===== src/rtl/pipeline_hazard_ctrl.sv =====
// pipeline_hazard_ctrl
// Central stall/flush sequencer for the five-stage pipeline. Drives the
// stall/flush pair of every inter-stage register plus the PC hold, resolving
// data-memory freeze, branch-mispredict recovery, multi-cycle mul/div
// occupancy, load-use hazards and rename free-list exhaustion. Also keeps a
// saturating count of PC-stalled cycles.
module pipeline_hazard_ctrl #(
    parameter int PREG_WIDTH     = 6,
    parameter int MD_LATENCY     = 4,
    parameter int RECOVER_CYCLES = 2,
    parameter int COUNT_WIDTH    = 32
) (
    input  logic                   clk,
    input  logic                   rst,
    input  logic [PREG_WIDTH-1:0]  dec_rs_addr,
    input  logic [PREG_WIDTH-1:0]  dec_rt_addr,
    input  logic                   dec_rs_used,
    input  logic                   dec_rt_used,
    input  logic                   exec_mem_read,
    input  logic [PREG_WIDTH-1:0]  exec_wb_addr,
    input  logic                   exec_md_valid,
    input  logic                   exec_mispredict,
    input  logic                   mem_req,
    input  logic                   mem_ready,
    input  logic                   free_list_empty,
    input  logic                   perf_clear,
    output logic                   pc_stall,
    output logic                   f2d_stall,
    output logic                   f2d_flush,
    output logic                   d2e_stall,
    output logic                   d2e_flush,
    output logic                   e2m_stall,
    output logic                   e2m_flush,
    output logic                   m2w_stall,
    output logic                   m2w_flush,
    output logic [1:0]             state_out,
    output logic [COUNT_WIDTH-1:0] stall_count
);

    localparam logic [1:0] ST_RUN     = 2'd0;
    localparam logic [1:0] ST_MD_BUSY = 2'd1;
    localparam logic [1:0] ST_RECOVER = 2'd2;

    // The down-counter must hold the larger of the two reload values.
    localparam int CNT_MAX = ((MD_LATENCY - 2) > (RECOVER_CYCLES - 1)) ?
                             (MD_LATENCY - 2) : (RECOVER_CYCLES - 1);
    localparam int CNT_W   = (CNT_MAX < 2) ? 1 : $clog2(CNT_MAX + 1);

    localparam logic [CNT_W-1:0] MD_RELOAD  = CNT_W'(MD_LATENCY - 2);
    localparam logic [CNT_W-1:0] REC_RELOAD = CNT_W'(RECOVER_CYCLES - 1);

    logic [1:0]             r_state;
    logic [CNT_W-1:0]       r_cnt;
    logic                   r_md_done;
    logic [COUNT_WIDTH-1:0] r_stall_count;

    logic [1:0]             w_state_nxt;
    logic [CNT_W-1:0]       w_cnt_nxt;
    logic                   w_md_done_nxt;
    logic                   w_freeze;
    logic                   w_load_use;
    logic                   w_pc_stall;
    logic                   w_f2d_stall;
    logic                   w_f2d_flush;
    logic                   w_d2e_stall;
    logic                   w_d2e_flush;
    logic                   w_e2m_stall;
    logic                   w_e2m_flush;
    logic                   w_m2w_flush;

    assign w_freeze   = mem_req & ~mem_ready;
    assign w_load_use = exec_mem_read &
                        ((dec_rs_used & (dec_rs_addr == exec_wb_addr)) |
                         (dec_rt_used & (dec_rt_addr == exec_wb_addr)));

    // Priority resolution of hazards into stage controls and next FSM state.
    always_comb begin
        w_pc_stall    = 1'b0;
        w_f2d_stall   = 1'b0;
        w_f2d_flush   = 1'b0;
        w_d2e_stall   = 1'b0;
        w_d2e_flush   = 1'b0;
        w_e2m_stall   = 1'b0;
        w_e2m_flush   = 1'b0;
        w_m2w_flush   = 1'b0;
        w_state_nxt   = r_state;
        w_cnt_nxt     = r_cnt;
        w_md_done_nxt = r_md_done;
        if (rst) begin
            // Drain the whole pipeline with bubbles while in reset.
            w_f2d_flush = 1'b1;
            w_d2e_flush = 1'b1;
            w_e2m_flush = 1'b1;
            w_m2w_flush = 1'b1;
        end else if (w_freeze) begin
            // Memory wait: everything upstream of writeback holds; the
            // sequencer itself freezes so pending work resumes afterwards.
            w_pc_stall  = 1'b1;
            w_f2d_stall = 1'b1;
            w_d2e_stall = 1'b1;
            w_e2m_stall = 1'b1;
            w_m2w_flush = 1'b1;
        end else begin
            case (r_state)
                ST_RUN: begin
                    w_md_done_nxt = 1'b0;
                    if (exec_mispredict) begin
                        // PC loads the redirect target, so it is not held.
                        w_f2d_flush = 1'b1;
                        w_d2e_flush = 1'b1;
                        w_state_nxt = ST_RECOVER;
                        w_cnt_nxt   = REC_RELOAD;
                    end else if (exec_md_valid && !r_md_done) begin
                        w_pc_stall  = 1'b1;
                        w_f2d_stall = 1'b1;
                        w_d2e_stall = 1'b1;
                        w_e2m_flush = 1'b1;
                        w_state_nxt = ST_MD_BUSY;
                        w_cnt_nxt   = MD_RELOAD;
                    end else if (w_load_use || free_list_empty) begin
                        w_pc_stall  = 1'b1;
                        w_f2d_stall = 1'b1;
                        w_d2e_flush = 1'b1;
                    end
                end
                ST_MD_BUSY: begin
                    w_pc_stall  = 1'b1;
                    w_f2d_stall = 1'b1;
                    w_d2e_stall = 1'b1;
                    w_e2m_flush = 1'b1;
                    if (r_cnt == '0) begin
                        // md_done stops the still-resident mul/div from
                        // retriggering on the release cycle.
                        w_state_nxt   = ST_RUN;
                        w_md_done_nxt = 1'b1;
                    end else begin
                        w_cnt_nxt = r_cnt - 1'b1;
                    end
                end
                ST_RECOVER: begin
                    w_pc_stall  = 1'b1;
                    w_f2d_stall = 1'b1;
                    w_d2e_flush = 1'b1;
                    if (r_cnt == '0) begin
                        w_state_nxt = ST_RUN;
                    end else begin
                        w_cnt_nxt = r_cnt - 1'b1;
                    end
                end
                default: begin
                    w_state_nxt = ST_RUN;
                    w_cnt_nxt   = '0;
                end
            endcase
        end
    end

    // FSM, down-counter and md_done flag registers.
    always_ff @(posedge clk) begin
        if (rst) begin
            r_state   <= ST_RUN;
            r_cnt     <= '0;
            r_md_done <= 1'b0;
        end else begin
            r_state   <= w_state_nxt;
            r_cnt     <= w_cnt_nxt;
            r_md_done <= w_md_done_nxt;
        end
    end

    // Saturating count of PC-stalled cycles; clear has priority.
    always_ff @(posedge clk) begin
        if (rst || perf_clear) begin
            r_stall_count <= '0;
        end else if (w_pc_stall && (r_stall_count != '1)) begin
            r_stall_count <= r_stall_count + 1'b1;
        end
    end

    assign pc_stall    = w_pc_stall;
    assign f2d_stall   = w_f2d_stall;
    assign f2d_flush   = w_f2d_flush;
    assign d2e_stall   = w_d2e_stall;
    assign d2e_flush   = w_d2e_flush;
    assign e2m_stall   = w_e2m_stall;
    assign e2m_flush   = w_e2m_flush;
    assign m2w_stall   = 1'b0;
    assign m2w_flush   = w_m2w_flush;
    assign state_out   = rst ? ST_RUN : r_state;
    assign stall_count = r_stall_count;

endmodule

===== config.mk =====
export PLATFORM = asap7
export DESIGN_NAME = pipeline_hazard_ctrl
export DESIGN_NICKNAME = d
export VERILOG_FILES = /design/src/rtl/pipeline_hazard_ctrl.sv
export SDC_FILE = /design/constraint.sdc
export NUM_CORES = 1
export LEC_CHECK = 0
export BUFFER_PORTS_ARGS = -buffer_cell BUFx3_ASAP7_75t_R
export CORE_MARGIN = 1.2
export CORE_UTILIZATION = 35
export CORNER = WC
export CTS_CLUSTER_SIZE = 8
export DETAILED_ROUTE_END_ITERATION = 7
export PLACE_DENSITY = 0.63
export SYNTH_ARGS = -nofsm -noshare
export SYNTH_HDL_FRONTEND = slang
export SYNTH_SLANG_ARGS = --single-unit

===== constraint.sdc =====
# times in ps, capacitances in fF
create_clock -name clk -period 1250 [get_ports clk]
set_input_delay 62.5 -clock clk [delete_from_list [all_inputs] [get_ports clk]]
set_output_delay 62.5 -clock clk [all_outputs]
set_load 2 [all_outputs]

==> reports/summary.txt, run 1 <==
======================================================================================
Antenna Cells                                                                        0
F_max                                                                         1440 MHz
FF-to-FF path depth                                                                  7
Minimum clock period                                                            695 ps
Cell taking the most area after synthesis                                     DFFHQNx1
ANT nets after route                                                                 0
Overall power consumption                                                    0.0691 mW
Wire length of the first global-routing pass                                   1.34 mm
Number of I/O port buffers                                                          70
Launch point of the worst hold path                                         perf_clear
Die width                                                                      12.8 um
Result of the run                                                            completed
Most used DFF post-synth                                                      DFFHQNx1
Overall die area                                                               164 um2
Sinks on Clock Net                                                                  37
Number of buffers inserted for hold repair after clock tree synthesis                0
Power density over cell area                                               1530 mW/mm2
Buffers inserted during post-CTS setup optimization                                  0
Placement row count                                                                 37
Hold depth                                                                           3
Final routed DRC violation total                                                     0
Setup Slack @ Placement                                                         571 ps
Maximum fanout encountered on the critical timing path                              28
Slew at the pin closest to its max-slew limit                                   252 ps
RSZ-0062 raised after global routing                                             false
Storage cell area                                                             10.8 um2
Chip height                                                                    12.8 um
Mapped cell area                                                              37.8 um2
Number of buffers on the longest clock path                                          2
Overall track demand over capacity in global routing                             6.08%
Number of nets in the final layout                                                 400
Yosys warning count                                                                  1
Pre-antenna DRT Iters                                                                4
Number of I/O pins                                                                  72
First DRT Iteration DRCs                                                            76
Clock slew at the register clock pins of the worst setup and hold paths          59 ps
Count of cell types in the netlist                                                  35
FF+latch count, synth                                                               37
Crit path launch type                                                             flop
Final number of setup-violating endpoints                                            0
Total via count after detailed routing                                            3165
Syn nets                                                                           350
Final clock skew                                                               8.83 ps
Multi-input logic area                                                        22.7 um2
Number of vias per cell after detailed routing                                    7.10
Starting density of the core                                                     36.7%
Routed length on M3                                                             380 um
Layout fillers                                                                     551
Most common library cell in the layout ignoring fill and taps                    BUFx3
Syn Area/Cell                                                                0.118 um2
Total length of routed M4 wires                                                 100 um
Data arrival time of the critical path                                          754 ps
Later-pin clock latency in the skew report                                       82 ps
Post-cts resize count                                                                0
Endpoints failing hold                                                               0
Leakage component of the power                                                  608 nW
Category of the worst setup path capture point                                    flop
Proportion of layout cells with a drive suffix above 1                           37.6%
Remaining max-slew budget at the tightest pin                                    21.2%
Pins Over Slew Limit                                                                 0
Via count of the first global-routing pass                                        2901
Post-synthesis cell count                                                          321
Core area                                                                      103 um2
Endpoint required time on the critical path                                    1309 ps
# H-tree levels                                                                      2
Max-cap violations                                                                   0
Share of the yosys chip area belonging to registers                              28.5%
Worst-case vdd ir drop                                                      0.000522 V
Cell chosen for the clock root                                                   BUFx2
Setup TNS                                                                         0 ps
CP startpoint                                                             stall_count[1]
CTS buffer count                                                                     5
Pin count of the biggest net entering global routing                                36
Placer congestion estimate                                                       0.558
Crit path kind                                                              reg -> reg
Min setup slack post-route                                                      555 ps
Final critical-path share of the clock period                                    55.6%
Wl on M2                                                                        332 um
CTS tree                                                                          done
Synth area leaders                                                        DFFHQNx1 (29%), OR4x1 (5.9%), INVx1 (5.3%)
Final HPWL DP                                                                   626 um
Share of flip-flops with an asynchronous set or reset after synthesis               0%
Detailed Route WL                                                               840 um
Min-Delay Path Class                                                         in -> reg
Residual overflow from global routing                                                0
Proportion of netlist area held by the largest area contributor                  28.5%
Synth-to-layout area growth                                                      19.3%
Reg2reg start                                                             stall_count[1]
Highest-count cells in the layout ignoring fill and taps                  BUFx3 (70), INVx1 (46), DFFHQNx1 (37)
WL per Instance                                                                1.88 um
======================================================================================
-- metrics by stage --
stage | hold WS (ps) | instance area, um2 | std cells | utilization [%]
floorplan | 80.0 | 37.8 | 321 | -
global placement | 95.4 | 43.9 | 438 | 42.6
detailed placement | 93.6 | 43.9 | 438 | 42.6
CTS | 15.3 | 45.1 | 446 | 43.8
global route | 10.3 | 45.1 | 446 | 43.8
finish | 15.9 | 45.1 | 446 | 43.8
-- path summary, 6_finish.rpt --
| path | endpoint | slack (ps) |
|---|---|---|
| max | stall_count[24] | 555 |
| min reg2reg | stall_count[19] | 94 |
| min | stall_count[25] | 16 |
| max reg2reg | stall_count[24] | 555 |
-- cell type report --
cell class / count / area share, %
Tap cell: 74 / 4.78
Sequential cell: 37 / 23.9
Timing Repair Buffer: 72 / 13.9
Tie cell: 1 / 0.0969
Clock buffer: 8 / 2.68
Inverter: 46 / 4.46
Multi-Input combinational cell: 208 / 50.2
-- cell usage after synthesis (2+ instances only) --
| cell | number |
|---|---|
| OAI21x1 | 7 |
| OR4x2 | 3 |
| AND3x1 | 17 |
| AO21x1 | 18 |
| NOR3x1 | 4 |
| BUFx6f | 2 |
| AOI22x1 | 2 |
| AOI211x1 | 5 |
| OR3x1 | 14 |
| NOR2x1 | 16 |
| OR2x2 | 2 |
| AOI21x1 | 7 |
| INVx1 | 46 |
| AOI221x1 | 2 |
| OA211x2 | 9 |
| AND5x1 | 5 |
| AND4x1 | 8 |
| OR2x4 | 3 |
| OR4x1 | 22 |
| BUFx3 | 2 |
| OA21x2 | 18 |
| BUFx2 | 24 |
| XNOR2x2 | 9 |
| OR5x1 | 12 |
| DFFHQNx1 | 37 |
| NAND3x1 | 2 |
| OR5x2 | 6 |
| AND2x2 | 7 |
| NAND2x1 | 6 |
-- kinds of logic after synthesis --
group / share of synthesized area (%)
compound gates: 21.1
xor+xnor: 4.24
buf+inv: 11.5
flops: 28.5
other cells: 0.116
simple gates: 34.5
-- critical path: stages (launching register included) --
cell	delay, ps
DFFHQNx1	109
OR5x1	89
OR5x1	121
OR5x2	116
NOR2x2	85
OR5x2	81
OR3x1	27
OA211x2	39
-- per-layer routing --
layer  GRT usage [%]  part of all wire [%]  vias to the layer above
M7                 0                     0                        -
M1                 -                     -                     1252
M5              1.52                   3.3                        0
M4              3.05                    12                       41
M2              13.7                    40                     1664
M6                 0                     0                        0
M3              11.5                    45                      208
-- where the power goes --
part / switching, mW / internal [mW] / leakage (nW) / total [mW]
logic: 0.00832 / 0.00680 / 492 / 0.0156
registers: 0.000807 / 0.0281 / 93.7 / 0.0290
clock network: 0.00970 / 0.0147 / 23.1 / 0.0244
total: 0.0188 / 0.0497 / 608 / 0.0691
-- registers in the layout, indices dropped and copies added (netlist names) --
| name | flops |
|---|---|
| r_cnt | 2 |
| r_md_done | 1 |
| r_state | 2 |
| stall_count | 32 |
No activity file was read; power rests on OpenSTA's default activity.
==> run 2, diff against run 1 <==
--- a/config.mk
+++ b/config.mk
@@ -11,7 +11,7 @@
 export CORNER = WC
 export CTS_CLUSTER_SIZE = 8
 export DETAILED_ROUTE_END_ITERATION = 7
-export PLACE_DENSITY = 0.63
+export PLACE_DENSITY = 0.65
 export SYNTH_ARGS = -nofsm -noshare
 export SYNTH_HDL_FRONTEND = slang
 export SYNTH_SLANG_ARGS = --single-unit
==> constraint.sdc (replaced) <==
# times in ps, capacitances in fF
create_clock -name clk -period 609 [get_ports clk]
set_input_delay 30.45 -clock clk [delete_from_list [all_inputs] [get_ports clk]]
set_output_delay 30.45 -clock clk [all_outputs]
set_load 2 [all_outputs]
==> run 2 against run 1 <==
Effect of this change:
- design area rose by 3.8%
- fmax up 20%
- via count increased by 4.4%
- clock power grew 67%
- combinational power rose by 110%
- die area unchanged
- non-clock buffer count rose by 26
- clock-buffer cell count fell by 1
- sequential share of layout area fell by 0.88 points
==> reports/summary.txt, run 2 (synthesis gave the netlist of run 1 again) <==
======================================================================================
Pins Over Slew Limit                                                                 0   unchanged
Placer congestion estimate                                                       0.557   -0.25%
Hold depth                                                                           4   +1
Later-pin clock latency in the skew report                                       80 ps   -2 ps
Number of I/O port buffers                                                          70   unchanged
Result of the run                                                            completed
Overall die area                                                               164 um2   unchanged
Post-cts resize count                                                                0   unchanged
RSZ-0062 raised after global routing                                             false
Storage cell area                                                             10.8 um2   unchanged
Endpoint required time on the critical path                                     666 ps   -643 ps
Final number of setup-violating endpoints                                            0   unchanged
Utilization after layout                                                         45.5%   +1.7 points
# H-tree levels                                                                      2   unchanged
Most common library cell in the layout ignoring fill and taps                    BUFx3
Worst R2R End                                                             stall_count[29]
Wl on M2                                                                        374 um   +13%
Remaining max-slew budget at the tightest pin                                    27.6%   +6.5 points
Placement row count                                                                 37   unchanged
Crit path kind                                                              reg -> reg
Routed length on M3                                                             400 um   +5.3%
CTS tree                                                                          done
Residual overflow from global routing                                                0   unchanged
Area after detailed placement                                                 45.7 um2   +3.9%
WL per Instance                                                                1.89 um   +0.55%
Number of nets in the final layout                                                 426   +6.5%
Minimum clock period                                                            581 ps   -114 ps
Wire length of the first global-routing pass                                   1.46 mm   +9.1%
Number of buffers on the longest clock path                                          2   unchanged
Final-layout worst hold slack                                                  11.6 ps   -4.30 ps
Pin count of the biggest net entering global routing                                36   unchanged
Final clock skew                                                               10.5 ps   +1.66 ps
First DRT Iteration DRCs                                                            63   -17%
Layout fillers                                                                     566   +2.7%
Synth-to-layout area growth                                                      23.9%
Antenna Cells                                                                        0   unchanged
Post-route cell area                                                          46.9 um2   +3.8%
Category of the worst setup path capture point                                    flop
Maximum fanout encountered on the critical timing path                               6   -79%
Worst-case vdd ir drop                                                       0.00108 V   +110%
R2R setup slack                                                                  28 ps   -527 ps
Crit path launch type                                                             flop
Clock slew at the register clock pins of the worst setup and hold paths          58 ps   about the same
Number of I/O pins                                                                  72   unchanged
Reg2reg start                                                             stall_count[19]
Slew at the pin closest to its max-slew limit                                   232 ps   -20.7 ps
Max-cap violations                                                                   0   unchanged
Die width                                                                      12.8 um   unchanged
Min-Delay Path Class                                                         in -> reg
Endpoints failing hold                                                               0   unchanged
Total via count after detailed routing                                            3305   +4.4%
F_max                                                                         1720 MHz   +20%
Setup TNS                                                                         0 ps   unchanged
ANT nets after route                                                                 0   unchanged
Sinks on Clock Net                                                                  37   unchanged
Multi-input logic area                                                        22.7 um2   unchanged
Final critical-path share of the clock period                                    95.4%   +40 points
Via count of the first global-routing pass                                        3057   +5.4%
FF-to-FF path depth                                                                  7   unchanged
Overall track demand over capacity in global routing                             6.65%   +0.57 points
Starting density of the core                                                     36.7%   unchanged
Highest-count cells in the layout ignoring fill and taps                  BUFx3 (73), INVx1 (46), DFFHQNx1 (37)
Destination of the worst hold path                                        stall_count[25]
Final HPWL DP                                                                   695 um   +11%
Number of vias per cell after detailed routing                                    7.02   -1.1%
Detailed Route WL                                                               892 um   +6.2%
Power density over cell area                                               2850 mW/mm2   +86%
Total length of routed M4 wires                                                 104 um   +4.0%
Data arrival time of the critical path                                          638 ps   -116 ps
Largest register FFs                                                                32   unchanged
CTS buffer count                                                                     5   unchanged
Leakage component of the power                                                  650 nW   +6.9%
Launch point of the worst hold path                                         perf_clear
Core area                                                                      103 um2   unchanged
Pre-antenna DRT Iters                                                                2   -2
Chip height                                                                    12.8 um   unchanged
Cell chosen for the clock root                                                   BUFx2
Proportion of layout cells with a drive suffix above 1                           41.6%   +3.9 points
Final routed DRC violation total                                                     0   unchanged
======================================================================================
run 2: through the flow:
stage	worst slack, ps	instances	power (mW)
final	27.8	471	0.133
after detailed placement	32.1	460	0.0949
after CTS	22.1	468	0.133
after global routing	11.9	471	0.137
after global placement	37.2	460	0.0948
after floorplan	3.69	321	0.0861
run 2: cell type report:
class,instances,area share [%]
Tap cell,74,4.60
Multi-Input combinational cell,208,48.4
Sequential cell,37,23.0
Inverter,46,4.29
Clock buffer,7,1.96
Tie cell,1,0.0933
Timing Repair Buffer,98,17.7
run 2: timing repair:
item	in CTS	in global routing
setup buffers	0	3
hold buffers	1	0
hold endpoints to repair	2	0
setup endpoints to repair	0	1
run 2: per-layer routing:
metal	vias up	track usage, %	share of wire, %
M2	1766	15.5	42
M5	0	0.921	1.3
M1	1303	-	-
M6	0	0	0
M4	28	3.63	12
M7	-	0	0
M3	208	12.5	45
run 2: power by group:
part	switching, mW	total, mW	internal [mW]
sequential	0.00129	0.0591	0.0578
clock	0.0190	0.0408	0.0218
combinational	0.0179	0.0334	0.0150
total	0.0382	0.133	0.0945
run 2: how the worst max path moves through the flow:
| stage | startpoint | end | slack, ps | cells past startpoint |
|---|---|---|---|---|
| global route | stall_count[4] | stall_count[29] | 12 | 7 |
| global placement | stall_count[4] | stall_count[6] | 37 | 8 |
| floorplan | stall_count[1] | stall_count[30] | 4 | 8 |
| finish | stall_count[19] | stall_count[29] | 28 | 7 |
| CTS | stall_count[0] | stall_count[6] | 22 | 8 |
| detailed placement | stall_count[0] | stall_count[6] | 32 | 8 |
run 2: worst max-delay path: stages (launching register included):
cell,delay [ps]
DFFHQNx1,102
OR5x1,84
OR4x1,72
OR5x2,110
OR5x2,96
NOR2x1,26
AO21x1,32
AND3x1,36
==> run 3, diff against run 2 <==
--- a/config.mk
+++ b/config.mk
@@ -11,7 +11,7 @@
 export CORNER = WC
 export CTS_CLUSTER_SIZE = 8
 export DETAILED_ROUTE_END_ITERATION = 7
-export PLACE_DENSITY = 0.65
+export PLACE_DENSITY = 0.63
 export SYNTH_ARGS = -nofsm -noshare
 export SYNTH_HDL_FRONTEND = slang
 export SYNTH_SLANG_ARGS = --single-unit
==> constraint.sdc (replaced) <==
# times in ps, capacitances in fF
create_clock -name clk -period 710 [get_ports clk]
set_input_delay 35.5 -clock clk [delete_from_list [all_inputs] [get_ports clk]]
set_output_delay 35.5 -clock clk [all_outputs]
set_load 2 [all_outputs]
==> run 3 against run 2 <==
Effect of this change:
- first-iteration DRC count rose by 9.5%
- critical path depth unchanged
- clock power decreased by 21%
- non-clock buffer count shrank 23
- combinational power fell by 16%
- critical endpoint is now stall_count[24]
- largest power group unchanged
- highest routed layer unchanged
==> reports/summary.txt, run 3 (synthesis gave the netlist of run 1 again) <==
======================================================================================
Die width                                                                      12.8 um   unchanged
Net switching power figure                                                   0.0327 mW   -14%
Total via count after detailed routing                                            3164   -4.3%
Post-cts resize count                                                                0   unchanged
Antenna Cells                                                                        0   unchanged
Endpoints failing hold                                                               0   unchanged
Largest register FFs                                                                32   unchanged
Destination of the worst hold path                                        stall_count[25]
Min-Delay Path Class                                                         in -> reg
Final routed DRC violation total                                                     0   unchanged
Routed length on M3                                                             401 um   +0.25%
Seq pwr share                                                                    45.9%   +1.5 points
Synth-to-layout area growth                                                      19.1%
Layout fillers                                                                     553   -2.3%
R2R setup slack                                                                  66 ps   +38 ps
Launch point of the worst hold path                                         perf_clear
Final critical-path share of the clock period                                    90.7%   -4.7 points
Category of the worst setup path capture point                                    flop
Final clock skew                                                               9.78 ps   -0.708 ps
Wire length of the first global-routing pass                                   1.39 mm   -4.9%
ANT nets after route                                                                 0   unchanged
Highest-count cells in the layout ignoring fill and taps                  BUFx3 (70), INVx1 (46), DFFHQNx1 (37)
Overall track demand over capacity in global routing                             6.33%   -0.32 points
Placer congestion estimate                                                       0.535   -3.9%
Worst R2R End                                                             stall_count[24]
Final number of setup-violating endpoints                                            0   unchanged
Overall die area                                                               164 um2   unchanged
Via count of the first global-routing pass                                        2928   -4.2%
# H-tree levels                                                                      2   unchanged
Minimum clock period                                                            644 ps   +62.8 ps
Number of nets in the final layout                                                 403   -5.4%
Maximum fanout encountered on the critical timing path                              28   +22
Placement row count                                                                 37   unchanged
Leakage component of the power                                                  606 nW   -6.8%
Fraction of power consumed by the clock network                                  29.0%   -1.6 points
Setup TNS                                                                         0 ps   unchanged
Max-cap violations                                                                   0   unchanged
Data arrival time of the critical path                                          703 ps   +65 ps
Final HPWL DP                                                                   651 um   -6.3%
Worst-case vdd ir drop                                                      0.000847 V   -22%
Number of I/O port buffers                                                          70   unchanged
Pin count of the biggest net entering global routing                                36   unchanged
F_max                                                                         1550 MHz   -9.7%
Reg2reg start                                                             stall_count[15]
RSZ-0062 raised after global routing                                             false
Total length of routed M4 wires                                                  94 um   -9.6%
CTS tree                                                                          done
Clock slew at the register clock pins of the worst setup and hold paths          51 ps   -7 ps
Remaining max-slew budget at the tightest pin                                    24.3%   -3.4 points
Number of vias per cell after detailed routing                                    7.05   +0.42%
Later-pin clock latency in the skew report                                       82 ps   +2 ps
Detailed Route WL                                                               864 um   -3.1%
Sinks on Clock Net                                                                  37   unchanged
FF-to-FF path depth                                                                  7   unchanged
Pint                                                                         0.0779 mW   -18%
Cell chosen for the clock root                                                   BUFx2
Slew at the pin closest to its max-slew limit                                   242 ps   +10.7 ps
Most common library cell in the layout ignoring fill and taps                    BUFx3
Pins Over Slew Limit                                                                 0   unchanged
Endpoint required time on the critical path                                     769 ps   +103 ps
Wl on M2                                                                        340 um   -9.1%
Fraction of power consumed by combinational cells                                25.2%   +0.2 points
WL per Instance                                                                1.92 um   +1.6%
Highest routing layer actually used                                                 M5
Crit path kind                                                              reg -> reg
Chip height                                                                    12.8 um   unchanged
Power density over cell area                                               2470 mW/mm2   -13%
Number of buffers on the longest clock path                                          2   unchanged
Pre-antenna DRT Iters                                                                4   +2
Result of the run                                                            completed
Starting density of the core                                                     36.7%   unchanged
Number of I/O pins                                                                  72   unchanged
Switching share of power                                                         29.4%   +0.76 points
CTS buffer count                                                                     5   unchanged
Proportion of layout cells with a drive suffix above 1                           38.1%   -3.4 points
Core area                                                                      103 um2   unchanged
Hold depth                                                                           4   unchanged
Residual overflow from global routing                                                0   unchanged
First DRT Iteration DRCs                                                            69   +9.5%
Setup Slack @ Placement                                                        77.8 ps   +45.7 ps
Min setup slack post-route                                                     66.1 ps   +38.2 ps
Crit path launch type                                                             flop
======================================================================================
## run 3: timing repair
item	in CTS	in global routing
setup buffers	0	0
hold endpoints to repair	2	0
hold buffers	1	0
## run 3: per-layer routing
layer  vias to the layer above  global-route usage [%]
M7                           -                       0
M6                           0                       0
M5                           0                    1.54
M4                          38                    2.85
M3                         190                    12.3
M2                        1678                    14.1
M1                        1258                       -
## run 3: layout make-up
| cell class | count | area (um2) | share of cell area (%) |
|---|---|---|---|
| repair buffers | 75 | 6.56 | 14.6 |
| multi-input cells | 208 | 22.7 | 50.3 |
| inverters | 46 | 2.01 | 4.46 |
| well taps | 74 | 2.16 | 4.79 |
| flip-flops and latches | 37 | 10.8 | 23.9 |
| clock buffers | 8 | 0.846 | 1.88 |
| tie cells | 1 | 0.0437 | 0.0971 |
## run 3: worst max-delay path, stage by stage (launching register included)
cell and delay, ps:
DFFHQNx1 112, OR5x1 90, OR4x1 75, OR5x2 109, NOR2x2 88, OR5x2 81, OR3x1 28, OA211x2 39
## run 3: power groups by stage
stage          Combinational, mW  Clock (mW)  Sequential (mW)
3_5_place_dp              0.0280           0           0.0532
5_1_grt                   0.0294      0.0342           0.0512
2_1_floorplan             0.0216           0           0.0523
4_1_cts                   0.0281      0.0326           0.0510
3_3_place_gp              0.0279           0           0.0532
6_report                  0.0280      0.0322           0.0510
## run 3: worst max path at each step
stage                          from              end  slack (ps)  cells after the start
CTS                 stall_count[15]  stall_count[24]          69                      7
floorplan            stall_count[1]  stall_count[30]          88                      8
global placement    stall_count[15]  stall_count[24]          83                      7
global route        stall_count[19]  stall_count[24]          52                      7
finish              stall_count[15]  stall_count[24]          66                      7
detailed placement   stall_count[1]  stall_count[24]          78                      7
## run 3: metrics by stage
stage	hold slack [ps]	cell area, um2	power, mW	cells	utilization [%]
finish	13.2	45.1	0.111	449	43.7
global route	7.30	45.1	0.115	449	43.7
CTS	11.5	45.1	0.112	449	43.7
detailed placement	83.8	44.1	0.0811	440	42.8
global placement	83.8	44.1	0.0811	440	42.8
floorplan	53.0	37.8	0.0739	321	-
